<file path="config.mk">
export PLATFORM = ihp-sg13g2
export DESIGN_NAME = page_walker_flat
export DESIGN_NICKNAME = d
export VERILOG_FILES = /design/src/rtl/page_walker_pkg.sv /design/src/rtl/page_walker_if.sv /design/src/rtl/page_walker.sv /design/src/flat_wrapper.sv
export SDC_FILE = /design/constraint.sdc
export NUM_CORES = 1
export LEC_CHECK = 0
export BUFFER_PORTS_ARGS = -buffer_cell sg13g2_buf_2
export CAP_MARGIN = 20
export CORE_MARGIN = 24
export CORE_UTILIZATION = 51
export CTS_CLUSTER_DIAMETER = 100
export DETAILED_ROUTE_END_ITERATION = 16
export HOLD_SLACK_MARGIN = 0.02
export PLACE_DENSITY = 0.81
export SKIP_CTS_REPAIR_TIMING = 1
export SLEW_MARGIN = 20
export SYNTH_ARGS = -nofsm -noshare
export SYNTH_HDL_FRONTEND = slang
export SYNTH_SLANG_ARGS = --single-unit
</file>
<file path="constraint.sdc">
create_clock -name clk -period 3.5 [get_ports clk]
set_input_delay 0.35 -clock clk [delete_from_list [all_inputs] [get_ports clk]]
set_output_delay 0.35 -clock clk [all_outputs]
set_load 0.02 [all_outputs]
</file>
<file path="src/rtl/page_walker_pkg.sv">
// Shared definitions for the two-level page-table walker: PTE field layout,
// state encoding and the PTE address arithmetic.
package page_walker_pkg;

    localparam logic [31:0] PT_BASE_DEFAULT = 32'h0010_0000;
    localparam int          PTE_VALID_BIT   = 0;
    localparam int          PTE_PFN_MSB     = 31;
    localparam int          PTE_PFN_LSB     = 12;

    typedef enum logic [2:0] {
        PTW_IDLE  = 3'd0,
        PTW_L1    = 3'd1,
        PTW_L2    = 3'd2,
        PTW_FILL  = 3'd3,
        PTW_FAULT = 3'd4
    } ptw_state_e;

    function automatic logic pte_valid(input logic [31:0] pte);
        return pte[PTE_VALID_BIT];
    endfunction

    function automatic logic [19:0] pte_pfn(input logic [31:0] pte);
        return pte[PTE_PFN_MSB:PTE_PFN_LSB];
    endfunction

    // Both helpers wrap modulo 2^32; carries out of bit 31 are dropped.
    function automatic logic [31:0] l1_pte_addr(input logic [31:0] base, input logic [9:0] l1_idx);
        return base + {20'd0, l1_idx, 2'b00};
    endfunction

    function automatic logic [31:0] l2_pte_addr(input logic [19:0] frame, input logic [9:0] l2_idx);
        return {frame, 12'd0} + {20'd0, l2_idx, 2'b00};
    endfunction

endpackage

</file>
<file path="src/rtl/page_walker_if.sv">
// Bundle of the walker's TLB-side and memory-side signals. The slave view is
// the walker itself; the master view is the TLB/memory environment around it.
interface page_walker_if;

    logic        miss;
    logic [31:0] miss_vaddr;
    logic        busy;
    logic        done;
    logic        fault;
    logic        write_enable;
    logic [31:0] wr_vaddr;
    logic [31:0] wr_paddr;
    logic        mem_req;
    logic [31:0] mem_addr;
    logic        mem_ack;
    logic [31:0] mem_data;

    modport slave (
        input  miss, miss_vaddr, mem_ack, mem_data,
        output busy, done, fault, write_enable, wr_vaddr, wr_paddr, mem_req, mem_addr
    );

    modport master (
        output miss, miss_vaddr, mem_ack, mem_data,
        input  busy, done, fault, write_enable, wr_vaddr, wr_paddr, mem_req, mem_addr
    );

endinterface

</file>
<file path="src/rtl/page_walker.sv">
// Two-level page-table walker: on a TLB miss it reads the L1 and L2 PTEs and
// either writes the translation into the TLB or pulses fault.
module page_walker
    import page_walker_pkg::*;
#(
    parameter logic [31:0] PT_BASE = PT_BASE_DEFAULT,
    parameter logic [23:0] ALIAS   = "PTW"
) (
    input  logic          clk,
    input  logic          reset,
    page_walker_if.slave  bus
);

    if (PT_BASE[1:0] != 2'b00 || ALIAS == 24'd0) begin : g_bad_cfg
        $error("page_walker: PT_BASE must be word aligned and ALIAS non-empty");
    end

    ptw_state_e  state_q, state_d;
    logic [19:0] vpn_q, vpn_d;
    logic [19:0] pte1_q, pte1_d;
    logic [19:0] pfn_q, pfn_d;
    logic        busy_q, busy_d;
    logic        done_q, done_d;
    logic        fault_q, fault_d;
    logic        we_q, we_d;
    logic [31:0] wr_vaddr_q, wr_vaddr_d;
    logic [31:0] wr_paddr_q, wr_paddr_d;
    logic        mem_req_q, mem_req_d;
    logic [31:0] mem_addr_q, mem_addr_d;
    logic        ack_s;

    logic unused_vaddr_offset_s;
    assign unused_vaddr_offset_s = ^bus.miss_vaddr[11:0];

    assign ack_s = mem_req_q & bus.mem_ack;

    // Next-state logic; every output is registered from the next state so it
    // changes on the same edge as the state itself.
    always_comb begin
        state_d    = state_q;
        vpn_d      = vpn_q;
        pte1_d     = pte1_q;
        pfn_d      = pfn_q;
        mem_req_d  = mem_req_q;
        mem_addr_d = mem_addr_q;
        wr_vaddr_d = wr_vaddr_q;
        wr_paddr_d = wr_paddr_q;

        case (state_q)
            PTW_IDLE: begin
                if (bus.miss) begin
                    vpn_d      = bus.miss_vaddr[31:12];
                    mem_req_d  = 1'b1;
                    mem_addr_d = l1_pte_addr(PT_BASE, bus.miss_vaddr[31:22]);
                    state_d    = PTW_L1;
                end else begin
                    mem_req_d  = 1'b0;
                end
            end
            PTW_L1: begin
                if (ack_s) begin
                    mem_req_d = 1'b0;
                    pte1_d    = pte_pfn(bus.mem_data);
                    state_d   = pte_valid(bus.mem_data) ? PTW_L2 : PTW_FAULT;
                end else begin
                    mem_req_d = 1'b1;
                end
            end
            // The first L2 cycle has mem_req low; the L2 address is formed
            // there from the already-registered L1 frame.
            PTW_L2: begin
                if (!mem_req_q) begin
                    mem_req_d  = 1'b1;
                    mem_addr_d = l2_pte_addr(pte1_q, vpn_q[9:0]);
                end else if (ack_s) begin
                    mem_req_d = 1'b0;
                    if (pte_valid(bus.mem_data)) begin
                        pfn_d   = pte_pfn(bus.mem_data);
                        state_d = PTW_FILL;
                    end else begin
                        state_d = PTW_FAULT;
                    end
                end else begin
                    mem_req_d = 1'b1;
                end
            end
            PTW_FILL: begin
                mem_req_d = 1'b0;
                state_d   = PTW_IDLE;
            end
            PTW_FAULT: begin
                mem_req_d = 1'b0;
                state_d   = PTW_IDLE;
            end
            default: begin
                mem_req_d = 1'b0;
                state_d   = PTW_IDLE;
            end
        endcase

        busy_d  = (state_d != PTW_IDLE);
        we_d    = (state_d == PTW_FILL);
        done_d  = (state_d == PTW_FILL);
        fault_d = (state_d == PTW_FAULT);
        if (state_d == PTW_FILL) begin
            wr_vaddr_d = {vpn_d, 12'd0};
            wr_paddr_d = {pfn_d, 12'd0};
        end else begin
            wr_vaddr_d = wr_vaddr_q;
            wr_paddr_d = wr_paddr_q;
        end
    end

    // State and output registers; reset abandons any walk in flight.
    always_ff @(posedge clk or posedge reset) begin
        if (reset) begin
            state_q    <= PTW_IDLE;
            vpn_q      <= 20'd0;
            pte1_q     <= 20'd0;
            pfn_q      <= 20'd0;
            busy_q     <= 1'b0;
            done_q     <= 1'b0;
            fault_q    <= 1'b0;
            we_q       <= 1'b0;
            wr_vaddr_q <= 32'd0;
            wr_paddr_q <= 32'd0;
            mem_req_q  <= 1'b0;
            mem_addr_q <= 32'd0;
        end else begin
            state_q    <= state_d;
            vpn_q      <= vpn_d;
            pte1_q     <= pte1_d;
            pfn_q      <= pfn_d;
            busy_q     <= busy_d;
            done_q     <= done_d;
            fault_q    <= fault_d;
            we_q       <= we_d;
            wr_vaddr_q <= wr_vaddr_d;
            wr_paddr_q <= wr_paddr_d;
            mem_req_q  <= mem_req_d;
            mem_addr_q <= mem_addr_d;
        end
    end

    assign bus.busy         = busy_q;
    assign bus.done         = done_q;
    assign bus.fault        = fault_q;
    assign bus.write_enable = we_q;
    assign bus.wr_vaddr     = wr_vaddr_q;
    assign bus.wr_paddr     = wr_paddr_q;
    assign bus.mem_req      = mem_req_q;
    assign bus.mem_addr     = mem_addr_q;

endmodule

</file>
<file path="src/flat_wrapper.sv">
// flat-port wrapper written by rule: the top's interface ports become plain ports
module page_walker_flat import page_walker_pkg::*;
#(
    parameter logic [31:0] PT_BASE = PT_BASE_DEFAULT,
    parameter logic [23:0] ALIAS   = "   "
)
  (clk, reset, bus_miss, bus_miss_vaddr, bus_mem_ack, bus_mem_data, bus_busy, bus_done, bus_fault, bus_write_enable, bus_wr_vaddr, bus_wr_paddr, bus_mem_req, bus_mem_addr);
  page_walker_if bus_i ();
  input  logic clk;
  input  logic reset;
  input wire logic [$bits(bus_i.miss)-1:0] bus_miss;
  input wire logic [$bits(bus_i.miss_vaddr)-1:0] bus_miss_vaddr;
  input wire logic [$bits(bus_i.mem_ack)-1:0] bus_mem_ack;
  input wire logic [$bits(bus_i.mem_data)-1:0] bus_mem_data;
  output wire logic [$bits(bus_i.busy)-1:0] bus_busy;
  output wire logic [$bits(bus_i.done)-1:0] bus_done;
  output wire logic [$bits(bus_i.fault)-1:0] bus_fault;
  output wire logic [$bits(bus_i.write_enable)-1:0] bus_write_enable;
  output wire logic [$bits(bus_i.wr_vaddr)-1:0] bus_wr_vaddr;
  output wire logic [$bits(bus_i.wr_paddr)-1:0] bus_wr_paddr;
  output wire logic [$bits(bus_i.mem_req)-1:0] bus_mem_req;
  output wire logic [$bits(bus_i.mem_addr)-1:0] bus_mem_addr;
  assign bus_i.miss = bus_miss;
  assign bus_i.miss_vaddr = bus_miss_vaddr;
  assign bus_i.mem_ack = bus_mem_ack;
  assign bus_i.mem_data = bus_mem_data;
  assign bus_busy = bus_i.busy;
  assign bus_done = bus_i.done;
  assign bus_fault = bus_i.fault;
  assign bus_write_enable = bus_i.write_enable;
  assign bus_wr_vaddr = bus_i.wr_vaddr;
  assign bus_wr_paddr = bus_i.wr_paddr;
  assign bus_mem_req = bus_i.mem_req;
  assign bus_mem_addr = bus_i.mem_addr;
  page_walker #(.PT_BASE(PT_BASE), .ALIAS(ALIAS)) u_core (.clk(clk), .reset(reset), .bus(bus_i));
endmodule
</file>
==> results of run 1 <==
## routing by layer
layer | GRT usage | up-vias | routed length (um)
Metal1 | - | 1786 | -
Metal2 | 0.192 | 1580 | 10200
Metal3 | 0.116 | 49 | 8160
Metal4 | 0 | 0 | 201
Metal5 | 0 | - | 0
## cell usage after synthesis, drive strengths merged, types with 2 or more instances
master,count,share of area
buf,56,0.060
a21o,2,0.0027
nand2b,2,0.0019
inv,13,0.0075
dfrbpq,116,0.60
nand3,2,0.0019
and3,19,0.025
a22oi,12,0.014
nand2,4,0.0031
a21oi,3,0.0029
mux2,130,0.25
nor3,2,0.0019
nor2,14,0.011
nor2b,12,0.012
## cell type report
cell class                 count  area (um2)  area share
clock inverter                12        65.3     0.00571
sequential                   116        5680       0.497
tie                           26         189      0.0165
clock buffer                  49         856      0.0748
inverter                      13        70.8     0.00618
timing repair buffer         168        1440       0.125
multi-input combinational    207        3140       0.275
## state kept, by name (all words and copies together), names as in the netlist
signal	count
u_core.bus.mem_addr	30
u_core.bus.wr_paddr	20
u_core.bus.wr_vaddr	20
u_core.pte1_q	20
u_core.vpn_q	20
u_core.state_q	2
u_core.bus.busy	1
u_core.bus.done	1
u_core.bus.fault	1
u_core.bus.mem_req	1
## path summary, 6_finish.rpt
kind,slack [ns],end,start
min,0.08,u_core.bus.fault$_DFF_PP0_,bus_mem_data[0]
max in group asynchronous,2.49,u_core.bus.wr_vaddr[31]$_DFFE_PP0P_,reset
min reg2reg,0.30,u_core.bus.mem_addr[7]$_DFFE_PP0P_,u_core.bus.mem_addr[7]$_DFFE_PP0P_
max,1.84,u_core.bus.mem_addr[22]$_DFFE_PP0P_,u_core.state_q[1]$_DFF_PP0_
min in group asynchronous,0.23,u_core.bus.wr_vaddr[20]$_DFFE_PP0P_,reset
max reg2reg,1.84,u_core.bus.mem_addr[22]$_DFFE_PP0P_,u_core.state_q[1]$_DFF_PP0_
## kinds of logic after synthesis
family	count (synthesis)	share of synthesized area
compound gates	17	0.0193
simple gates	59	0.0621
mux	130	0.249
flops	116	0.600
buf+inv	69	0.0672
xor+xnor	1	0.00153
other cells	1	0.000766
## critical path, stage by stage, from the launching register on
cell and delay (ns):
dfrbpq_1 0.25, buf_1 0.18, nand2b_1 0.25, a21oi_1 0.25, buf_1 0.23, buf_1 0.19, mux2_1 0.19
## metrics by stage
stage / setup WS (ns) / utilization / power [mW] / hold slack (ns) / cell area (um2)
floorplan: 0.953 / - / 3.53 / 0.297 / 9650
global placement: 1.86 / 0.585 / 3.91 / 0.284 / 10500
detailed placement: 1.85 / 0.585 / 3.96 / 0.288 / 10500
CTS: 1.83 / 0.637 / 5.05 / 0.0605 / 11400
global route: 1.72 / 0.637 / 5.25 / 0.0451 / 11400
finish: 1.84 / 0.637 / 5.02 / 0.0793 / 11400
## report_power, final
part	internal, mW	total, mW	switching (mW)
sequential	2.54	2.74	0.195
combinational	0.607	1.19	0.579
clock	0.687	1.09	0.406
total	3.84	5.02	1.18
==> results.ini, run 1 <==
[timing]
timing.final.setup_violations=0
finalHoldViolCount=0
worst_slew_pin_slew_ns=0.290
slew_headroom=0.884
final_max_slew_violation_count=0
fin_setup_tns_ns=0
rsz0062_at_grt=no
period_share=0.474
fanout_violations=1
final_period_minus_worst_setup_slack_ns=1.66
clock-skew-final_ns=0.00830
achievable-frequency_mhz=603

[flow_run]
timing.max_cap.violations=0

[die]
coreArea_um2=18000
start_util=0.527
num_rows=35
num_tap_cells=0
die_area_um2=34000
chipWidth_um=184
ioPinCount=169
overall_die_height_um=184

[finish]
fin_cells=591
layout_common_cells=mux2_1 (130), buf_2 (119), dfrbpq_1 (116), buf_1 (49), buf_4 (33)
finish.net_count=649
final_common_cell=mux2_1
nFillCells=840
synthToLayoutAreaGrowth_pct=20.8
layout-drive-gt1-share=0.288
num_antenna_cells=0

[route]
drtIter0Drc=188
wl_per_cell_um=31.5
drt_wl_total_mm=18.6
via_per_inst=5.78
final_antenna_violating_net_count=0
drc=0
vias=3415
firstDrtPassIters=4

[global_routing]
grt_antenna_before_repair=0
overflow=0
largest_net_degree_at_the_start_of_global_routing=17
grt_pass1_vias=3793
wire_length_of_the_first_global_routing_pass_mm=28.0
global_route.usage.total=0.0749

[clock_network]
cts_tree=built
cts_made_buffers=49
clock-sinks=116
clock_latency_ns=0.42
cts-root-buf=buf_4
max-clock-path-buffers=3
htreeDepth=5
cts.clk_slew.worst_paths_ns=0.04

[power]
vdd_ir_drop_max_uv=3210
power_density_nw_per_um2=438
power.static_leakage_nw=492

[yosys]
syn-instance-count=393
synthesis.area_per_instance_um2=24.1
post_synth_instance_area_um2=9470
ys_types=25
postSynthRegisterBits=116
synth_warnings=1
yosysSeqAreaShare=0.600
synth_flop_cell=dfrbpq_1

[worst_setup_path]
crit_path_start_kind=flop
end_kind=flop
cp_data_required_time_ns=3.79
worst_ep_arrival_time_ns=1.95
timing.critical_path.fanout_max=8
timing.setup.critical_path_class=reg -> reg
worstRegToRegCells=6

[placement]
io_buffer_count=119
dp.final_hpwl_mm=14.6
placedCellCount=530
place.gp.congestion=0.553

[hold_path]
timing.hold.worst.class=in -> reg
whs_path_depth=2

[status]
status=complete, but fails checks
failed_checks=fanout limit

(Power assumes the default switching activity.)
==> run 2, diff against run 1 <==
--- a/config.mk
+++ b/config.mk
@@ -5,14 +5,15 @@
 export SDC_FILE = /design/constraint.sdc
 export NUM_CORES = 1
 export LEC_CHECK = 0
+export ABC_AREA = 1
 export BUFFER_PORTS_ARGS = -buffer_cell sg13g2_buf_2
 export CAP_MARGIN = 20
 export CORE_MARGIN = 24
-export CORE_UTILIZATION = 51
+export CORE_UTILIZATION = 46
 export CTS_CLUSTER_DIAMETER = 100
 export DETAILED_ROUTE_END_ITERATION = 16
 export HOLD_SLACK_MARGIN = 0.02
-export PLACE_DENSITY = 0.81
+export PLACE_DENSITY = 0.77
 export SKIP_CTS_REPAIR_TIMING = 1
 export SLEW_MARGIN = 20
 export SYNTH_ARGS = -nofsm -noshare
==> constraint.sdc (replaced) <==
create_clock -name clk -period 1.45 [get_ports clk]
set_input_delay 0.145 -clock clk [delete_from_list [all_inputs] [get_ports clk]]
set_output_delay 0.145 -clock clk [all_outputs]
set_load 0.02 [all_outputs]
==> run 2 against run 1 <==
- the run still ends with fanout limit unresolved
- clock power rose to 4.2 times the previous value
- critical path depth up 2
- fmax up 22%
- combinational power up 130%
- register-to-register slack worse by 1.8 ns
- sequential cell count unchanged
- critical path type unchanged
- critical endpoint is now u_core.bus.mem_addr[4]$_DFFE_PP0P_
==> results.ini, run 2 <==
[clock_network]
cts.clk_slew.worst_paths_ns=0.02  ; was 0.04 ns
cts_made_buffers=49  ; unchanged
clock-sinks=116  ; unchanged
cts-root-buf=buf_8  ; was buf_4
clock_latency_ns=0.37  ; was 0.42 ns
htreeDepth=5  ; unchanged
max-clock-path-buffers=3  ; unchanged
cts_tree=built  ; unchanged

[die]
num_tap_cells=0  ; unchanged
overall_die_height_um=192  ; was 184 um
ioPinCount=169  ; unchanged
die_area_um2=36700  ; was 34000 um2
start_util=0.473  ; was 0.527
coreArea_um2=20100  ; was 18000 um2
chipWidth_um=192  ; was 184 um
num_rows=37  ; was 35

[timing]
finalHoldViolCount=0  ; unchanged
worst_slack_ns=0.0863  ; was 1.84 ns
clock-skew-final_ns=0.0151  ; was 0.00830 ns
period_share=0.940  ; was 0.474
rsz0062_at_grt=no  ; unchanged
hold-worst-slack_ns=0.0341  ; was 0.0793 ns
fanout_violations=1  ; unchanged
worst_slew_pin_slew_ns=0.267  ; was 0.290 ns
slew_headroom=0.894  ; was 0.884
final_period_minus_worst_setup_slack_ns=1.36  ; was 1.66 ns
achievable-frequency_mhz=733  ; was 603 MHz
timing.final.setup_violations=0  ; unchanged
final_max_slew_violation_count=0  ; unchanged
fin_setup_tns_ns=0  ; unchanged

[power]
total_power_mw=13.5  ; was 5.02 mW
clock_power_share=0.339  ; was 0.218
power_density_nw_per_um2=1070  ; was 438 nW/um2
power.static_leakage_nw=559  ; was 492 nW
power.share.switching=0.246  ; was 0.235
proportion_of_power_drawn_by_combinational_gates=0.203  ; was 0.236
vdd_ir_drop_max_uv=14900  ; was 3210 uV
power_report.internal_total_mw=10.2  ; was 3.84 mW
pwr-share-seq=0.458  ; was 0.546
power.switching_mw=3.33  ; was 1.18 mW

[placement]
placedCellCount=766  ; was 530
dp.final_hpwl_mm=16.5  ; was 14.6 mm
placement.setup.worst_slack_ns=0.124  ; was 1.85 ns
placed_instance_area_um2=10800  ; was 10500 um2
place.gp.congestion=0.554  ; was 0.553
io_buffer_count=119  ; unchanged

[route]
route.metal3.wl_mm=9.32  ; was 8.16 mm
firstDrtPassIters=4  ; unchanged
drt_wl_total_mm=22.1  ; was 18.6 mm
drc=0  ; unchanged
drtIter0Drc=259  ; was 188
wl_per_cell_um=26.0  ; was 31.5 um
vias=4568  ; was 3415
wl_metal4_um=638  ; was 201 um
wirelength_metal2_mm=12.1  ; was 10.2 mm
via_per_inst=5.39  ; was 5.78
final_antenna_violating_net_count=0  ; unchanged

[finish]
layout_common_cells=nand2_1 (150), buf_2 (122), dfrbpq_1 (116), inv_1 (88), nand3_1 (71)  ; was mux2_1 (130), buf_2 (119), dfrbpq_1 (116), buf_1 (49), buf_4 (33)
layout-drive-gt1-share=0.206  ; was 0.288
finish.net_count=906  ; was 649
largest_register_ff_count=30  ; unchanged
fin_cells=848  ; was 591
layout.core_utilization=0.633  ; was 0.637
synthToLayoutAreaGrowth_pct=33.9  ; was 20.8%
num_antenna_cells=0  ; unchanged
post-route-cell-area_um2=12700  ; was 11400 um2
nFillCells=1006  ; was 840
final_common_cell=nand2_1  ; was mux2_1

[flow_run]
timing.max_cap.violations=0  ; unchanged

[global_routing]
grt_pass1_vias=4612  ; was 3793
wire_length_of_the_first_global_routing_pass_mm=32.6  ; was 28.0 mm
largest_net_degree_at_the_start_of_global_routing=17  ; unchanged
grt_antenna_before_repair=0  ; unchanged
overflow=0  ; unchanged
global_route.usage.total=0.0790  ; was 0.0749

[yosys]
yosysSeqAreaShare=0.599  ; was 0.600
synth_flop_cell=dfrbpq_1  ; unchanged
yosysMostFrequentCell=nand2_1  ; was mux2_1
synthTopCellsByCount=nand2_1 (150), dfrbpq_1 (116), inv_1 (77)  ; was mux2_1 (130), dfrbpq_1 (116), buf_1 (35)
syn-instance-count=614  ; was 393
postSynthRegisterBits=116  ; unchanged
synthesis.area_per_instance_um2=15.4  ; was 24.1 um2
post_synth_instance_area_um2=9490  ; was 9470 um2
ys_types=16  ; was 25
synthDominantAreaCellType=dfrbpq_1  ; unchanged
largest_cells_by_area_after_synthesis=dfrbpq_1 (60%), nand2_1 (11%), nand3_1 (6.8%)  ; was dfrbpq_1 (60%), mux2_1 (25%), buf_1 (2.7%)
top_area_cell_type_share_of_the_netlist_area=0.599  ; was 0.600
synth_warnings=1  ; unchanged

[worst_setup_path]
worstRegToRegCells=8  ; was 6
cp_slowest_cell=nor3_1  ; was dfrbpq_1
worst_ep_arrival_time_ns=1.61  ; was 1.95 ns
r2r_start=u_core.state_q[1]$_DFF_PP0_  ; unchanged
worst_path_dominant_cell_family=buffers and inverters  ; unchanged
critical_path.most_common_cell=buf_1  ; unchanged
timing.setup.critical_path_class=reg -> reg  ; unchanged
timing.critical_path.fanout_max=7  ; was 8
r2r_setup_slack_ns=0.09  ; was 1.84 ns
worst_r2r_endpoint=u_core.bus.mem_addr[4]$_DFFE_PP0P_  ; was u_core.bus.mem_addr[22]$_DFFE_PP0P_
crit_path_start_kind=flop  ; unchanged
critical_path.max_stage_delay_ns=0.23  ; was 0.25 ns
crit_chain=inv_1, nor3_1, nand2b_1, buf_1, buf_1, buf_1, nand3_1, nand2_1  ; was buf_1, nand2b_1, a21oi_1, buf_1, buf_1, mux2_1
cp_data_required_time_ns=1.70  ; was 3.79 ns
path_buf_inv=4  ; was 3
end_kind=flop  ; unchanged

[hold_path]
timing.hold.worst.class=in -> async  ; was in -> reg

[status]
failed_checks=fanout limit  ; unchanged
status=complete, but fails checks  ; unchanged

-- run 2: cell types whose count changed after synthesis, sizes merged, moves of 18 or more --
cell   delta
and3     -19
nand3    +69
nor2     +31
and2     +19
a21oi    +18
o21ai    +32
mux2    -130
nand2   +147
inv      +64
-- run 2: layer usage --
layer	GRT usage	share of wire	vias to the layer above
Metal5	0	0	-
Metal4	0.00196	0.029	0
Metal3	0.121	0.42	100
Metal2	0.203	0.55	2073
Metal1	-	-	2395
-- run 2: cell families after synthesis --
family	count (synthesis)	synth area share
other	1	0.000765
and+or+nand+nor	304	0.254
AOI/OAI and AO/OA	53	0.0507
buffers and inverters	140	0.0951
DFF	116	0.599
-- run 2: area by class of cell --
| class | count | area [um2] | share of cell area |
|---|---|---|---|
| inverter | 77 | 421 | 0.0331 |
| sequential | 116 | 5680 | 0.447 |
| tie | 26 | 189 | 0.0149 |
| timing repair buffer | 211 | 1940 | 0.153 |
| clock buffer | 49 | 1500 | 0.118 |
| multi-input combinational | 357 | 2890 | 0.228 |
| clock inverter | 12 | 65.3 | 0.00514 |
-- run 2: power by group through the flow --
stage               Combinational [mW]  Clock (mW)  Sequential, mW
finish                            2.75        4.59            6.20
floorplan                         1.35           0            6.52
CTS                               2.75        4.62            6.21
global placement                  2.63           0            6.19
detailed placement                2.72           0            6.22
global route                      3.07        4.79            6.29
-- run 2: worst max-delay path by stage --
stage | from | to | slack [ns] | depth (start not counted)
floorplan | reset | u_core.bus.busy$_DFF_PP0_ | 0.08 | 1
global placement | u_core.state_q[1]$_DFF_PP0_ | u_core.bus.mem_addr[6]$_DFFE_PP0P_ | 0.21 | 8
detailed placement | u_core.state_q[1]$_DFF_PP0_ | u_core.bus.mem_addr[4]$_DFFE_PP0P_ | 0.12 | 8
CTS | u_core.bus.fault$_DFF_PP0_ | u_core.bus.wr_vaddr[15]$_DFFE_PP0P_ | 0.10 | 7
global route | u_core.state_q[1]$_DFF_PP0_ | u_core.bus.mem_addr[4]$_DFFE_PP0P_ | 0.01 | 8
finish | u_core.state_q[1]$_DFF_PP0_ | u_core.bus.mem_addr[4]$_DFFE_PP0P_ | 0.09 | 8
==> run 3, diff against run 2 <==
--- a/config.mk
+++ b/config.mk
@@ -9,11 +9,11 @@
 export BUFFER_PORTS_ARGS = -buffer_cell sg13g2_buf_2
 export CAP_MARGIN = 20
 export CORE_MARGIN = 24
-export CORE_UTILIZATION = 46
+export CORE_UTILIZATION = 55
 export CTS_CLUSTER_DIAMETER = 100
 export DETAILED_ROUTE_END_ITERATION = 16
 export HOLD_SLACK_MARGIN = 0.02
-export PLACE_DENSITY = 0.77
+export PLACE_DENSITY = 0.87
 export SKIP_CTS_REPAIR_TIMING = 1
 export SLEW_MARGIN = 20
 export SYNTH_ARGS = -nofsm -noshare
==> constraint.sdc (replaced) <==
create_clock -name clk -period 1.6 [get_ports clk]
set_input_delay 0.16 -clock clk [delete_from_list [all_inputs] [get_ports clk]]
set_output_delay 0.16 -clock clk [all_outputs]
set_load 0.02 [all_outputs]
==> run 3 against run 2 <==
- clock power shrank 47%
- register-to-register slack gained 0.06 ns
- largest cell class unchanged
- sequential power shrank 9.4%
- sequential share of layout area grew 1.6 points
- critical endpoint is now u_core.bus.wr_paddr[16]$_DFFE_PP0P_
- highest routed layer is now Metal5
- die area shrank 12%
- clock-buffer cell count is the same
- critical path depth shrank 1
- worst setup slack gained 0.064 ns
- sequential cell count is the same
- global-route usage grew 1.1 points
- cell area shrank 3.4%
- the flow still finishes with violations (fanout limit)
==> results.ini, run 3 (synthesis results as in run 2) <==
[worst_setup_path]
end_kind=flop  ; unchanged
timing.setup.critical_path_class=reg -> reg  ; unchanged
crit_path_start_kind=flop  ; unchanged
timing.critical_path.fanout_max=8  ; was 7
cp_data_required_time_ns=1.88  ; was 1.70 ns
worst_ep_arrival_time_ns=1.73  ; was 1.61 ns

[timing]
timing.final.setup_violations=0  ; unchanged
final_period_minus_worst_setup_slack_ns=1.45  ; was 1.36 ns
hold-worst-slack_ns=0.0171  ; was 0.0341 ns
clock-skew-final_ns=0.0127  ; was 0.0151 ns
worst_slew_pin_slew_ns=0.266  ; was 0.267 ns
final_max_slew_violation_count=0  ; unchanged
period_share=0.906  ; was 0.940
worst_slack_ns=0.150  ; was 0.0863 ns
achievable-frequency_mhz=690  ; was 733 MHz
rsz0062_at_grt=no  ; unchanged
slew_headroom=0.894  ; about the same
finalHoldViolCount=0  ; unchanged
fanout_violations=1  ; unchanged
fin_setup_tns_ns=0  ; unchanged

[die]
start_util=0.563  ; was 0.473
ioPinCount=169  ; unchanged
chipWidth_um=179  ; was 192 um
coreArea_um2=16800  ; was 20100 um2
die_area_um2=32200  ; was 36700 um2
num_rows=34  ; was 37
overall_die_height_um=179  ; was 192 um
num_tap_cells=0  ; unchanged

[route]
firstDrtPassIters=5  ; was 4
via_per_inst=5.66  ; was 5.39
drc=0  ; unchanged
drtIter0Drc=389  ; was 259
drt_wl_total_mm=23.8  ; was 22.1 mm
final_antenna_violating_net_count=0  ; unchanged
wl_per_cell_um=27.7  ; was 26.0 um
vias=4870  ; was 4568

[finish]
synthToLayoutAreaGrowth_pct=29.3  ; was 33.9%
fin_cells=860  ; was 848
finish.net_count=918  ; was 906
layout-drive-gt1-share=0.203  ; was 0.206
largest_register_ff_count=30  ; unchanged
final_common_cell=nand2_1  ; unchanged
num_antenna_cells=0  ; unchanged
layout_common_cells=nand2_1 (150), buf_2 (121), dfrbpq_1 (116), inv_1 (88), nand3_1 (71)  ; was nand2_1 (150), buf_2 (122), dfrbpq_1 (116), inv_1 (88), nand3_1 (71)

[placement]
placedCellCount=764  ; was 766
dp.final_hpwl_mm=16.3  ; was 16.5 mm
io_buffer_count=119  ; unchanged
placement.setup.worst_slack_ns=0.205  ; was 0.124 ns
place.gp.congestion=0.539  ; was 0.554

[clock_network]
cts.clk_slew.worst_paths_ns=0.04  ; was 0.02 ns
htreeDepth=5  ; unchanged
max-clock-path-buffers=3  ; unchanged
cts_made_buffers=49  ; unchanged
clock-sinks=116  ; unchanged
cts_tree=built  ; unchanged
clock_latency_ns=0.43  ; was 0.37 ns
cts-root-buf=buf_4  ; was buf_8

[global_routing]
grt_pass1_vias=4639  ; was 4612
grt_antenna_before_repair=0  ; unchanged
largest_net_degree_at_the_start_of_global_routing=17  ; unchanged
wire_length_of_the_first_global_routing_pass_mm=32.4  ; was 32.6 mm
overflow=0  ; unchanged
global_route.usage.total=0.0902  ; was 0.0790

[power]
power.static_leakage_nw=385  ; was 559 nW
total_power_mw=10.6  ; was 13.5 mW
power_density_nw_per_um2=867  ; was 1070 nW/um2
vdd_ir_drop_max_uv=21100  ; was 14900 uV

[hold_path]
timing.hold.worst.class=in -> reg  ; was in -> async

[flow_run]
timing.max_cap.violations=0  ; unchanged

[status]
failed_checks=fanout limit  ; unchanged
status=complete, but fails checks  ; unchanged

==> run 3: worst paths after layout <==
check | from | end | slack (ns) | cells after the start
max in group asynchronous | reset | u_core.bus.wr_vaddr[23]$_DFFE_PP0P_ | 0.72 | 5
min reg2reg | u_core.bus.wr_vaddr[12]$_DFFE_PP0P_ | u_core.bus.wr_vaddr[12]$_DFFE_PP0P_ | 0.29 | 2
min in group asynchronous | reset | u_core.bus.wr_vaddr[14]$_DFFE_PP0P_ | 0.35 | 3
max reg2reg | u_core.bus.fault$_DFF_PP0_ | u_core.bus.wr_paddr[16]$_DFFE_PP0P_ | 0.15 | 7
max | u_core.bus.fault$_DFF_PP0_ | u_core.bus.wr_paddr[16]$_DFFE_PP0P_ | 0.15 | 7
min | bus_miss_vaddr[18] | u_core.vpn_q[6]$_DFF_PP0_ | 0.02 | 4
==> run 3: per-stage QoR <==
stage | instance area [um2] | utilization
detailed placement | 10800 | 0.640
finish | 12300 | 0.729
floorplan | 9670 | -
CTS | 11700 | 0.694
global placement | 10800 | 0.640
global route | 12300 | 0.729
==> run 3: power by group <==
| group | internal, mW | switching (mW) |
|---|---|---|
| clock | 1.51 | 0.943 |
| sequential | 5.32 | 0.297 |
| combinational | 0.967 | 1.60 |
| total | 7.79 | 2.84 |
==> run 3: critical path, cell delays in order, from the launching register on <==
cell	delay, ns
dfrbpq_1	0.23
nor2_2	0.09
nand2_2	0.13
nor2_2	0.24
buf_1	0.20
buf_1	0.22
nand2_1	0.10
o21ai_1	0.08
==> run 3: routing by layer <==
metal	track usage	up-vias	routed length (um)
Metal1	-	2420	-
Metal2	0.237	2260	12900
Metal3	0.136	188	9760
Metal4	0	2	1190
Metal5	0	-	7
==> run 3: area by class of cell <==
type	instances	area, um2
clock buffer	49	856
clock inverter	12	65.3
fill	700	4570
inverter	77	421
multi-input combinational	357	2900
sequential	116	5680
tie	26	189
timing repair buffer	223	2160
